### src/rtl/pmem_fetch_pkg.sv
// Shared types and constants for the instruction-fetch stage.
// Holds the pc geometry, the fetch FSM encoding and the compressed-instruction test.
package pmem_fetch_pkg;

   localparam int              PC_W     = 17;
   localparam logic [PC_W-1:0] RESET_PC = '0;

   typedef enum logic [1:0] {
      BOOT = 2'd0,
      RUN  = 2'd1,
      HALT = 2'd2
   } fetch_state_t;

   // Any opcode whose two low bits are not 11 is a 16-bit instruction.
   function automatic logic is_compressed(input logic [1:0] lo);
      return lo != 2'b11;
   endfunction

endpackage

### src/rtl/pmem_fetch_if.sv
// Program-memory read port plus the fetch-to-decode handshake.
// The master modport is the fetch stage; the slave side is memory and decode.
interface pmem_fetch_if;

   logic [pmem_fetch_pkg::PC_W-1:0] pc;
   logic [31:0]                     instr;
   logic                            dec_ready;
   logic                            if_valid;
   logic [31:0]                     if_instr;
   logic [pmem_fetch_pkg::PC_W-1:0] if_pc;
   logic                            if_is_c;

   modport master (
      output pc,
      input  instr,
      input  dec_ready,
      output if_valid,
      output if_instr,
      output if_pc,
      output if_is_c
   );

   modport slave (
      input  pc,
      output instr,
      output dec_ready,
      input  if_valid,
      input  if_instr,
      input  if_pc,
      input  if_is_c
   );

endinterface

### src/rtl/pmem_fetch.sv
// Instruction fetch: drives the program-memory pc, registers the returned word for decode,
// and sequences boot hold, redirects and halt.
//
// state | meaning
// ------+-----------------------------------------------------------
// BOOT  | loader owns program memory; pc parked at RESET_PC, no output
// RUN   | fetching one instruction per accepted cycle
// HALT  | fetch stopped; waits for a redirect or a return to boot
module pmem_fetch #(
   parameter logic [pmem_fetch_pkg::PC_W-1:0] RESET_PC = pmem_fetch_pkg::RESET_PC
) (
   input  logic                            clk,
   input  logic                            rst_n,
   input  logic                            boot_hold,
   input  logic                            redirect_valid,
   input  logic [pmem_fetch_pkg::PC_W-1:0] redirect_pc,
   input  logic                            halt_req,
   output logic                            if_misalign,
   output logic                            halted,
   pmem_fetch_if.master                    bus
);

   import pmem_fetch_pkg::*;

   fetch_state_t    state_q, state_d;
   logic [PC_W-1:0] pc_q, pc_d;
   logic [PC_W-1:0] if_pc_q, if_pc_d;
   logic [31:0]     if_instr_q, if_instr_d;
   logic            valid_q, valid_d;
   logic            is_c_q, is_c_d;
   logic            mis_q, mis_d;

   logic            instr_c;
   logic            accept;
   logic [PC_W-1:0] redir_tgt;

   assign instr_c   = is_compressed(bus.instr[1:0]);
   assign accept    = !valid_q || bus.dec_ready;
   assign redir_tgt = {redirect_pc[PC_W-1:1], 1'b0};

   always_ff @(posedge clk or negedge rst_n) begin
      if (!rst_n) begin
         state_q    <= BOOT;
         pc_q       <= RESET_PC;
         if_pc_q    <= '0;
         if_instr_q <= '0;
         valid_q    <= 1'b0;
         is_c_q     <= 1'b0;
         mis_q      <= 1'b0;
      end else begin
         state_q    <= state_d;
         pc_q       <= pc_d;
         if_pc_q    <= if_pc_d;
         if_instr_q <= if_instr_d;
         valid_q    <= valid_d;
         is_c_q     <= is_c_d;
         mis_q      <= mis_d;
      end
   end

   always_comb begin
      state_d    = state_q;
      pc_d       = pc_q;
      if_pc_d    = if_pc_q;
      if_instr_d = if_instr_q;
      valid_d    = valid_q;
      is_c_d     = is_c_q;
      mis_d      = mis_q;

      if (boot_hold) begin
         state_d = BOOT;
         pc_d    = RESET_PC;
         valid_d = 1'b0;
      end else begin
         case (state_q)
            BOOT: begin
               state_d = RUN;
               pc_d    = RESET_PC;
            end
            RUN, HALT: begin
               if (redirect_valid) begin
                  state_d = RUN;
                  pc_d    = redir_tgt;
                  valid_d = 1'b0;
                  mis_d   = mis_q | redirect_pc[0];
               end else if (state_q == RUN) begin
                  if (halt_req) begin
                     state_d = HALT;
                     valid_d = 1'b0;
                  end else if (accept) begin
                     if_instr_d = instr_c ? {16'h0000, bus.instr[15:0]} : bus.instr;
                     if_pc_d    = pc_q;
                     is_c_d     = instr_c;
                     valid_d    = 1'b1;
                     // Wraps modulo 2^PC_W by truncation.
                     pc_d       = pc_q + (instr_c ? PC_W'(2) : PC_W'(4));
                  end
               end
            end
            default: begin
               state_d = BOOT;
               pc_d    = RESET_PC;
               valid_d = 1'b0;
            end
         endcase
      end
   end

   assign bus.pc       = pc_q;
   assign bus.if_valid = valid_q;
   assign bus.if_instr = if_instr_q;
   assign bus.if_pc    = if_pc_q;
   assign bus.if_is_c  = is_c_q;
   assign if_misalign  = mis_q;
   assign halted       = (state_q == HALT);

endmodule

### src/flat_wrapper.sv
// flat-port wrapper written by rule: the top's interface ports become plain ports
module pmem_fetch_flat import pmem_fetch_pkg::*;
#(
   parameter logic [pmem_fetch_pkg::PC_W-1:0] RESET_PC = pmem_fetch_pkg::RESET_PC
)
  (clk, rst_n, boot_hold, redirect_valid, redirect_pc, halt_req, if_misalign, halted, bus_pc, bus_instr, bus_dec_ready, bus_if_valid, bus_if_instr, bus_if_pc, bus_if_is_c);
  pmem_fetch_if bus_i ();
  input  logic clk;
  input  logic rst_n;
  input  logic boot_hold;
  input  logic redirect_valid;
  input  logic [pmem_fetch_pkg::PC_W-1:0] redirect_pc;
  input  logic halt_req;
  output logic if_misalign;
  output logic halted;
  output wire logic [$bits(bus_i.pc)-1:0] bus_pc;
  input wire logic [$bits(bus_i.instr)-1:0] bus_instr;
  input wire logic [$bits(bus_i.dec_ready)-1:0] bus_dec_ready;
  output wire logic [$bits(bus_i.if_valid)-1:0] bus_if_valid;
  output wire logic [$bits(bus_i.if_instr)-1:0] bus_if_instr;
  output wire logic [$bits(bus_i.if_pc)-1:0] bus_if_pc;
  output wire logic [$bits(bus_i.if_is_c)-1:0] bus_if_is_c;
  assign bus_pc = bus_i.pc;
  assign bus_i.instr = bus_instr;
  assign bus_i.dec_ready = bus_dec_ready;
  assign bus_if_valid = bus_i.if_valid;
  assign bus_if_instr = bus_i.if_instr;
  assign bus_if_pc = bus_i.if_pc;
  assign bus_if_is_c = bus_i.if_is_c;
  pmem_fetch #(.RESET_PC(RESET_PC)) u_core (.clk(clk), .rst_n(rst_n), .boot_hold(boot_hold), .redirect_valid(redirect_valid), .redirect_pc(redirect_pc), .halt_req(halt_req), .if_misalign(if_misalign), .halted(halted), .bus(bus_i));
endmodule
### config.mk
export PLATFORM = asap7
export DESIGN_NAME = pmem_fetch_flat
export DESIGN_NICKNAME = d
export VERILOG_FILES = /design/src/rtl/pmem_fetch_pkg.sv /design/src/rtl/pmem_fetch_if.sv /design/src/rtl/pmem_fetch.sv /design/src/flat_wrapper.sv
export SDC_FILE = /design/constraint.sdc
export NUM_CORES = 1
export LEC_CHECK = 0
export BUFFER_PORTS_ARGS = -buffer_cell BUFx2_ASAP7_75t_R
export CAP_MARGIN = 40
export CORE_MARGIN = 1
export CORE_UTILIZATION = 55
export CORNER = BC
export CTS_CLUSTER_SIZE = 14
export DETAILED_ROUTE_END_ITERATION = 8
export PLACE_DENSITY = 0.81
export RECOVER_POWER = 50
export SLEW_MARGIN = 25
export SYNTH_ARGS = -nofsm -noshare
export SYNTH_HDL_FRONTEND = slang
export SYNTH_SLANG_ARGS = --single-unit
### constraint.sdc
# times in ps, capacitances in fF
create_clock -name clk -period 280 [get_ports clk]
set_input_delay 70 -clock clk [delete_from_list [all_inputs] [get_ports clk]]
set_output_delay 70 -clock clk [all_outputs]
set_load 3 [all_outputs]
# Yosys cells after proc, flatten, opt, wreduce, memory -nomap -nowiden
# Index checks and enable logic that the tools add are counted.
# Widths: inputs -> output; s select.
# op_classes
addsub	1
eq_ne	9
muxes	19
bitwise_logic	4
n_reduce_logical	9
# ops
op	count
$mux 17	6
$mux 32	1
$add 17x17->17	1
$reduce_and 3->1	3
$mux 2	4
$ne 4x3->1 const B	2
$ne 4x4->1 const B	2
$reduce_and 6->1	1
$mux 1	5
$ne 5x4->1 const B	1
$ne 2x2->1 const B	2
$pmux 2 s2	1
$mux 3	1
$not 1->1	3
$eq 2x1->1 const B	1
$eq 2x2->1 const B	1
$logic_not 2->1	1
$pmux 1 s2	1
$reduce_and 2->1	1
$reduce_or 2->1	1
$logic_not 1->1	1
$logic_or 1x1->1	1
$or 1x1->1	1
# word_totals
register_bits	71
in_bits	55
out_inout_bits	70
elab_cells	49

# Longest topological paths before layout
# Gate-level depths: netlist (run 1).
# logic_depth
depth_word	9
ltp_mapped	8
depth_no_buf	5

# Least setup slack after synthesis (run 1)
# Ideal clock, no wire load.
# synth_path
kind	input-to-reg
startpoint	input port bus_dec_ready
endpoint	register u_core.pc_q[14], in the netlist u_core.bus.pc[14]
setup_ps	15.8
t_arrival_ps	193.3
required_ps	264.2
path_slack_ps	70.9
path_stages	6
path_buffers	2
path_cell_list	OR2x2 > AND5x1 > BUFx3 > BUFx2 > AOI21x1 > OAI22x1
# synth_between
elab_chain_cells	3
# synth_lines
element	line	text
start: declaration	flat_wrapper.sv:18	input wire logic [$bits(bus_i.dec_ready)-1:0] bus_dec_ready;
$logic_or 1x1->1	pmem_fetch.sv:38	assign accept = !valid_q || bus.dec_ready;
$ne 4x3->1 (no line)	n/a	
$reduce_and 3->1 (no line)	n/a	
end signal: assignment	pmem_fetch.sv:52	pc_q <= pc_d;
end: declaration	pmem_fetch.sv:26	logic [PC_W-1:0] pc_q, pc_d;
# No other way between the ends.
# A chain may end at the register's enable or synchronous reset.

# Worst setup path in the final report (run 1)
# layout_path
startpoint	register u_core.state_q[0]
endpoint	register u_core.if_pc_q[14], in the netlist u_core.bus.if_pc[14]
# layout_between
elab_chain_cells	3
elab_cells_between_ends	4
classes_between	eq/ne: 2; reduce/logical: 2
# layout_lines
element	line	text
start: declaration	pmem_fetch.sv:25	fetch_state_t state_q, state_d;
start signal: assignment	pmem_fetch.sv:51	state_q <= state_d;
$eq 2x2->1 or $eq 2x1->1 (tied branches)	pmem_fetch.sv:75, pmem_fetch.sv:86	
$reduce_or 2->1	pmem_fetch.sv:75	case (state_q)
$reduce_and 6->1 (no line) (*)	n/a	
end signal: assignment	pmem_fetch.sv:53	if_pc_q <= if_pc_d;
end: declaration	pmem_fetch.sv:27	logic [PC_W-1:0] if_pc_q, if_pc_d;
# Mark *: on every way between the ends. The rest lies on a longest branch, timed or not.

==> results of run 1 <==
## synthesized netlist by cell type
master and n:
INVx1 76, DFFASRHQNx1 69, AO21x1 34, AO22x1 25, NAND2x1 24, OA21x2 24, AND2x2 20, BUFx2 14
AO32x1 8, AND3x1 7, NOR2x1 7, AOI21x1 6, OR3x1 6, OR4x1 6, BUFx3 5, AO221x1 4
OA211x2 3, OAI22x1 3, BUFx6f 2, INVx2 2, OR2x2 2, AND2x4 1, AND3x2 1, AND5x1 1
AO21x2 1, AO222x2 1, AO31x2 1, AOI22x1 1, NAND2x2 1, OR3x4 1, OR4x2 1, OR5x1 1
TIEHIx1 1, TIELOx1 1, XNOR2x2 1, XOR2x2 1
## final timing paths
check	endpoint	slack, ps	cells after the start
max in group asynchronous	u_core.bus.if_instr[28]	158	2
max	u_core.bus.if_pc[14]	24	5
max reg2reg	u_core.bus.if_pc[14]	24	5
min reg2reg	u_core.bus.if_is_c	40	1
min	u_core.bus.if_valid	29	2
min in group asynchronous	u_core.bus.pc[14]	41	1
## cell usage in the layout, fill, tap and decap left out, types with 6 or more instances in the layout
| cell | synthesis | final |
|---|---|---|
| AO21x1 | 34 | 34 |
| INVx1 | 76 | 78 |
| DFFASRHQNx1 | 69 | 69 |
| OA21x2 | 24 | 24 |
| AO22x1 | 25 | 25 |
| AO32x1 | 8 | 8 |
| NAND2x1 | 24 | 24 |
| TIEHIx1 | 1 | 69 |
| AOI21x1 | 6 | 6 |
| OR4x1 | 6 | 6 |
| OR3x1 | 6 | 6 |
| BUFx2 | 14 | 136 |
| AND2x2 | 20 | 20 |
| NOR2x1 | 7 | 7 |
| AND3x1 | 7 | 7 |
## where the power goes
part / internal [mW] / switching, mW / leakage (nW) / total (mW)
clock network: 0.0820 / 0.147 / 1.01 / 0.229
registers: 0.335 / 0.0219 / 7.47 / 0.357
logic: 0.120 / 0.149 / 22.6 / 0.268
## kinds of logic (layout without fill, tap and decap cells)
logic type	after synthesis	count (layout)	synth area share (%)
flip-flops	69	69	50.9
AO/OA/AOI/OAI	111	111	24.1
buffers and inverters	99	227	10.1
other	2	71	0.170
XOR/XNOR	2	2	0.624
AND/OR/NAND/NOR	79	79	14.1
## registers in the layout (all words and copies together), names as in the netlist
signal / flops
u_core.bus.if_pc: 16
u_core.if_misalign: 1
u_core.bus.if_instr: 32
u_core.bus.if_is_c: 1
u_core.state_q: 2
u_core.bus.if_valid: 1
u_core.bus.pc: 16
## area by class of cell
type | instances | area [um^2]
tap | 70 | 2.04
tie | 71 | 3.11
sequential | 69 | 26.2
inverter | 78 | 3.41
clock buffer | 10 | 0.889
timing repair buffer | 133 | 9.84
fill | 533 | 24.9
multi-input combinational | 192 | 19.9
clock inverter | 6 | 0.525
## metal layers
layer / track usage [%] / up-vias
M7: 0 / -
M6: 0 / 0
M5: 5.30 / 0
M4: 3.81 / 79
M3: 20.3 / 334
M2: 21.5 / 2109
M1: - / 1507
## critical path, stage by stage, from the launching register on
cell and delay [ps]:
DFFASRHQNx1 66, INVx1 25, AND5x1 36, BUFx2 47
BUFx3 38, OA21x2 21
==> impl_metrics.json, run 1 <==
{
  "dr_wl_m3_um": 536,
  "start_util_pct": 56.6,
  "max_slew_margin_pct": 59.4,
  "mappedNetlistArea_um2": 51.4,
  "dp.cells": 613,
  "cts_tree": "done",
  "dp_slack_ps": 31.9,
  "place_congestion": 0.559,
  "finalCriticalPeriod_ps": 256,
  "dpl_cell_area_um2": 64.7,
  "clock-sinks": 69,
  "grt.total_usage_pct": 10.3,
  "p_total_uw": 855,
  "clock_latency_ps": 48,
  "worstHoldPathType": "in -> reg",
  "dr.first_iter.drc_count": 94,
  "tightest_slew_ps": 130,
  "final.setup_skew_ps": 5.16,
  "drt-wirelength-per-cell_um": 1.80,
  "maxCapViolCount": 0,
  "worst_r2r_startpoint": "u_core.state_q[0]",
  "yosys.area.top_type": "DFFASRHQNx1",
  "cts_setup_buffers": 0,
  "rsz0062_at_grt": "false",
  "netlist.area_leader.share_pct": 50.9,
  "drc": 0,
  "fin_ws_ps": 24.5,
  "p_leak_nw": 31.0,
  "wirelength_mm": 1.13,
  "grt_overflow_total": 0,
  "routed.top_layer": "M5",
  "antenna_cells": 0,
  "via_count": 4029,
  "cts_resized": 0,
  "worstSetupPathType": "reg -> reg",
  "syn_avg_cell_area_um2": 0.142,
  "grt_pass1_wl_mm": 1.80,
  "setup.worst_path.start_class": "register",
  "fmax_ghz": 3.91,
  "synthTopCellsByArea": "DFFASRHQNx1, INVx1, AO22x1",
  "dp_hpwl_um": 885,
  "rows": 35,
  "numCtsBuffers": 9,
  "peakVddDrop_uv": 4450,
  "cts_max_level": 3,
  "die-area_um2": 136,
  "yosysUniqueCellTypes": 36,
  "portBuffers": 122,
  "stdcell_count": 629,
  "clk_pin_slew_worst_paths_ps": 29,
  "syn_to_final_growth_pct": 28.3,
  "synth-warning-count": 1,
  "ctsHoldBuffers": 0,
  "via_per_inst": 6.41,
  "period_share_pct": 91.3,
  "ios": 125,
  "cts_root_buffer": "BUFx2",
  "setup_viol": 0,
  "cp_data_required_time_ps": 313,
  "p_per_area_nw_per_um2": 13000,
  "drive_gt1_share_pct": 37.2,
  "finalSetupTns_ps": 0,
  "die-width_um": 11.7,
  "coreArea_um2": 90.8,
  "fin_util_pct": 72.6,
  "crit_start": "u_core.state_q[0]",
  "ys_ff_latch": 69,
  "postSynthCellCount": 362,
  "critPathMaxFanout": 31,
  "grt_pass1_vias": 3920,
  "status": "complete, no violations",
  "worstPathArrival_ps": 289,
  "hold_start": "boot_hold",
  "fin_area_um2": 65.9,
  "report.final.slew_viol_count": 0,
  "die_h_um": 11.7,
  "cp-end-kind": "register",
  "hold_viol_final": 0,
  "dr.pass1.iters": 4,
  "nNetsFinal": 609,
  "m4WireLength_um": 145,
  "grt_max_degree": 38,
  "ctsLongestPathBuffers": 2,
  "ant_nets": 0,
  "holdWs_ps": 28.6,
  "ys_seq_area_share_pct": 50.9,
  "wl_m2_um": 365
}
(Power assumes the default switching activity.)
==> inputs of run 2 (changes only) <==
--- a/config.mk
+++ b/config.mk
@@ -12,8 +12,9 @@
 export CORNER = BC
 export CTS_CLUSTER_SIZE = 14
 export DETAILED_ROUTE_END_ITERATION = 8
+export MAX_ROUTING_LAYER = M5
 export PLACE_DENSITY = 0.81
-export RECOVER_POWER = 50
+export RECOVER_POWER = 25
 export SLEW_MARGIN = 25
 export SYNTH_ARGS = -nofsm -noshare
 export SYNTH_HDL_FRONTEND = slang
==> run 2 against run 1 <==
Net effect:
- register-to-register slack better by 37 ps
- die area did not move
- global-route usage rose by 3.0 points
- clock skew shrank 0.056 ps
- highest routed layer unchanged
- worst setup slack better by 17 ps
- via count up 0.50%
- combinational power about the same
- clock-buffer cell count is 2 higher
- critical endpoint is now halted
==> impl_metrics.json, run 2 (same netlist as run 1, synthesis figures left out) <==
{
  "coreArea_um2": 90.8,
  "grt_max_degree": 44,
  "rows": 35,
  "p_leak_nw": 31.3,
  "peakVddDrop_uv": 4060,
  "cts_root_buffer": "BUFx2",
  "fin_util_pct": 72.8,
  "dr.pass1.iters": 3,
  "finalSetupTns_ps": 0,
  "r2r-end": "u_core.bus.if_instr[29]",
  "cp-end-kind": "primary output",
  "period_share_pct": 85.1,
  "max_slew_margin_pct": 58.8,
  "p_per_area_nw_per_um2": 13200,
  "hold_viol_final": 0,
  "final_cell_mix": "BUFx2, INVx1, DFFASRHQNx1, TIEHIx1, AO21x1",
  "grt_pass1_vias": 3885,
  "report.final.slew_viol_count": 0,
  "wirelength_mm": 1.12,
  "cp_data_required_time_ps": 210,
  "rsz0062_at_grt": "false",
  "cts_resized": 0,
  "nNetsFinal": 608,
  "cts_setup_buffers": 0,
  "dr.first_iter.drc_count": 144,
  "numCtsBuffers": 9,
  "nFillCells": 496,
  "maxCapViolCount": 0,
  "portBuffers": 122,
  "drive_gt1_share_pct": 37.5,
  "via_count": 4049,
  "crit_start": "u_core.state_q[1]",
  "rrSetupSlack_ps": 61,
  "ios": 125,
  "grt_pass1_wl_mm": 1.80,
  "drt-wirelength-per-cell_um": 1.79,
  "start_util_pct": 56.6,
  "ant_nets": 0,
  "cts_max_level": 3,
  "grt.total_usage_pct": 13.3,
  "critPathMaxStageDelay_ps": 69,
  "worstHoldPathType": "in -> reg",
  "critPathMaxFanout": 9,
  "die_h_um": 11.7,
  "clock_latency_ps": 46,
  "worstSetupPathType": "reg -> out",
  "via_per_inst": 6.45,
  "finalCriticalPeriod_ps": 238,
  "syn_to_final_growth_pct": 28.7,
  "crit_buf_inv": 2,
  "final.setup_skew_ps": 5.11,
  "layout_commonest_cell": "BUFx2",
  "die-width_um": 11.7,
  "setup.worst_path.start_class": "register",
  "reg2regPathDepth": 6,
  "ctsLongestPathBuffers": 2,
  "status": "complete, no violations",
  "die-area_um2": 136,
  "tightest_slew_ps": 132,
  "worst_r2r_startpoint": "u_core.state_q[1]",
  "critPathSlowestCell": "DFFASRHQNx1",
  "setup_viol": 0,
  "fmax_ghz": 4.20,
  "critPathTopFamily": "flip-flops",
  "dp_hpwl_um": 885,
  "worstPathArrival_ps": 168,
  "clock-sinks": 69,
  "path_depth": 3,
  "place_congestion": 0.615,
  "ctsHoldBuffers": 0,
  "antenna_cells": 0,
  "whs_path_depth": 2,
  "cp_cell_sequence": "INVx2 -> AND2x4 -> BUFx2",
  "grt_overflow_total": 0,
  "largest_register_ff_count": 32,
  "cts_tree": "done",
  "critPathCapture": "halted",
  "clk_pin_slew_worst_paths_ps": 27,
  "drc": 0
}
run 2: changes by cell type in the layout (fill, tap and decap cells not counted):
cell / before / now
BUFx2: 136 / 133
BUFx8: 0 / 2
INVx1: 78 / 76
INVx2: 0 / 2
BUFx3: 5 / 6
BUFx6f: 1 / 2
INVx4: 2 / 1
INVx5: 2 / 1
run 2: final cells by class:
cell class | instances | area, um^2 | area share (%)
tap | 70 | 2.04 | 3.09
clock buffer | 12 | 1.24 | 1.87
sequential | 69 | 26.2 | 39.6
timing repair buffer | 132 | 9.86 | 14.9
clock inverter | 4 | 0.335 | 0.507
tie | 71 | 3.11 | 4.70
inverter | 78 | 3.44 | 5.20
multi-input combinational | 192 | 19.9 | 30.2
run 2: worst min-delay path by stage:
stage,startpoint,endpoint,slack [ps]
after floorplan,u_core.bus.if_is_c,u_core.bus.if_is_c,38
after detailed placement,u_core.bus.if_is_c,u_core.bus.if_is_c,40
after CTS,boot_hold,u_core.bus.if_valid,28
final,boot_hold,u_core.bus.if_valid,29
after global placement,u_core.bus.if_is_c,u_core.bus.if_is_c,40
after global routing,boot_hold,u_core.bus.if_valid,27
run 2: metrics by stage:
step | hold WS, ps | instances | cell area (um^2) | setup slack, ps | total power [mW]
after floorplan | 38.1 | 431 | 54.4 | 70.9 | 0.538
after global placement | 39.5 | 612 | 64.6 | 32.6 | 0.632
after detailed placement | 40.5 | 612 | 64.6 | 31.0 | 0.636
after CTS | 28.4 | 628 | 66.2 | 43.3 | 0.877
after global routing | 26.7 | 628 | 66.1 | 37.6 | 0.902
final | 29.3 | 628 | 66.1 | 41.7 | 0.874
run 2: where the power goes:
part | leakage (nW) | total (mW) | internal, mW | switching [mW]
clock | 1.17 | 0.248 | 0.108 | 0.140
sequential | 7.47 | 0.357 | 0.335 | 0.0219
combinational | 22.7 | 0.268 | 0.120 | 0.148
run 2: routing by layer:
metal  GRT usage, %  part of all wire [%]  wire [um]
M6                -                     0          0
M5             4.47                   6.6         74
M7                -                     0          0
M2             22.0                    33        365
M3             20.1                    49        547
M4             3.75                    12        134
==> inputs of run 3 (changes only) <==
--- a/config.mk
+++ b/config.mk
@@ -8,12 +8,12 @@
 export BUFFER_PORTS_ARGS = -buffer_cell BUFx2_ASAP7_75t_R
 export CAP_MARGIN = 40
 export CORE_MARGIN = 1
-export CORE_UTILIZATION = 55
+export CORE_UTILIZATION = 57
 export CORNER = BC
 export CTS_CLUSTER_SIZE = 14
 export DETAILED_ROUTE_END_ITERATION = 8
 export MAX_ROUTING_LAYER = M5
-export PLACE_DENSITY = 0.81
+export PLACE_DENSITY = 0.84
 export RECOVER_POWER = 25
 export SLEW_MARGIN = 25
 export SYNTH_ARGS = -nofsm -noshare
==> run 3 against run 2 <==
Net effect:
- clock power decreased by 20%
- wire length decreased by 1.3%
- sequential cell count unchanged
- combinational power about the same
- die area decreased by 2.9%
- clock skew decreased by 1.3 ps
- critical path type unchanged
- utilization increased by 3.0 points
- non-clock buffer count increased by 1
- sequential share of layout area increased by 0.25 points
- sequential power about the same
==> impl_metrics.json, run 3 (same netlist as run 1, synthesis figures left out) <==
{
  "drt-wirelength-per-cell_um": 1.76,
  "via_count": 4077,
  "grt_max_degree": 35,
  "dp_hpwl_um": 881,
  "setup_viol": 0,
  "maxCapViolCount": 0,
  "start_util_pct": 59.2,
  "final_cell_mix": "BUFx2, INVx1, DFFASRHQNx1, TIEHIx1, AO21x1",
  "clock-sinks": 69,
  "dp.cells": 611,
  "dp_slack_ps": 39.2,
  "finalCriticalPeriod_ps": 238,
  "wirelength_mm": 1.11,
  "portBuffers": 122,
  "largest_register_ff_count": 32,
  "cp_cell_sequence": "INVx2 -> AND2x4 -> BUFx2",
  "tightest_slew_ps": 116,
  "cts_max_level": 3,
  "stdcell_count": 627,
  "critPathMaxStageDelay_ps": 70,
  "grt_pass1_wl_mm": 1.78,
  "grt.total_usage_pct": 13.5,
  "die-width_um": 11.5,
  "cts_tree": "done",
  "cts_resized": 0,
  "fin_ws_ps": 41.7,
  "p_leak_nw": 30.9,
  "syn_to_final_growth_pct": 27.9,
  "rsz0062_at_grt": "false",
  "worstPathArrival_ps": 168,
  "ctsHoldBuffers": 0,
  "grt_pass1_vias": 3898,
  "numCtsBuffers": 9,
  "ios": 125,
  "via_per_inst": 6.50,
  "rows": 34,
  "grtUsagem3_pct": 21.2,
  "grt_use_m2_pct": 21.9,
  "nNetsFinal": 609,
  "clock_latency_ps": 45,
  "cts_root_buffer": "BUFx2",
  "peakVddDrop_uv": 3730,
  "hold_viol_final": 0,
  "status": "complete, no violations",
  "drc": 0,
  "ctsLongestPathBuffers": 2,
  "p_total_uw": 825,
  "dr.first_iter.drc_count": 93,
  "place_congestion": 0.615,
  "die_h_um": 11.5,
  "dr.pass1.iters": 4,
  "max_slew_margin_pct": 63.8,
  "dpl_cell_area_um2": 64.5,
  "grt_overflow_total": 0,
  "fmax_ghz": 4.20,
  "p_per_area_nw_per_um2": 12600,
  "use_m4_pct": 3.31,
  "final.setup_skew_ps": 3.76,
  "period_share_pct": 85.1,
  "cp-end-kind": "primary output",
  "clk_pin_slew_worst_paths_ps": 26,
  "fin_area_um2": 65.7,
  "antenna_cells": 0,
  "worstSetupPathType": "reg -> out",
  "ant_nets": 0,
  "cts_setup_buffers": 0,
  "fin_util_pct": 75.7,
  "nFillCells": 473,
  "critPathSlowestCell": "DFFASRHQNx1",
  "finalSetupTns_ps": 0,
  "report.final.slew_viol_count": 0,
  "drive_gt1_share_pct": 37.6,
  "setup.worst_path.start_class": "register",
  "holdWs_ps": 29.8,
  "coreArea_um2": 86.8,
  "critPathMaxFanout": 9,
  "layout_commonest_cell": "BUFx2",
  "worstHoldPathType": "in -> reg",
  "cp_data_required_time_ps": 210,
  "busiest_layer": "M2",
  "die-area_um2": 132
}
==> run 3: cell type report <==
type / instances / area (um^2) / area share [%]
clock buffers: 10 / 0.729 / 1.11
inverters: 78 / 3.44 / 5.24
flip-flops and latches: 69 / 26.2 / 39.8
multi-input cells: 192 / 19.9 / 30.4
tie cells: 71 / 3.11 / 4.73
clock inverters: 6 / 0.467 / 0.710
repair buffers: 133 / 9.89 / 15.0
well taps: 68 / 1.98 / 3.02
==> run 3: per-layer routing <==
layer,wire length [um],part of all wire [%],vias up
M4,123,11,92
M3,548,50,327
M2,363,33,2151
M6,0,0,0
M7,0,0,-
M5,70,6.3,0
M1,-,-,1507
==> run 3: final timing paths <==
path                       slack (ps)          startpoint             endpoint  cells past startpoint
max                                42   u_core.state_q[1]               halted                      3
max reg2reg                        59   u_core.state_q[0]     u_core.bus.pc[8]                      6
min reg2reg                        41  u_core.bus.if_is_c   u_core.bus.if_is_c                      1
max in group asynchronous         158               rst_n     u_core.bus.pc[8]                      2
min in group asynchronous          36               rst_n  u_core.bus.if_pc[8]                      1
min                                30           boot_hold  u_core.bus.if_valid                      2
==> run 3: where the power goes <==
group,internal (mW),total (mW),switching (mW)
Clock,0.0598,0.199,0.140
Combinational,0.120,0.268,0.148
Sequential,0.335,0.357,0.0217
Total,0.515,0.825,0.310
==> run 3: critical path, delay by kind of cell (launching register included) <==
kind,cells,cell delay (ps)
buf+inv,2,34
flops,1,70
simple gates,1,18
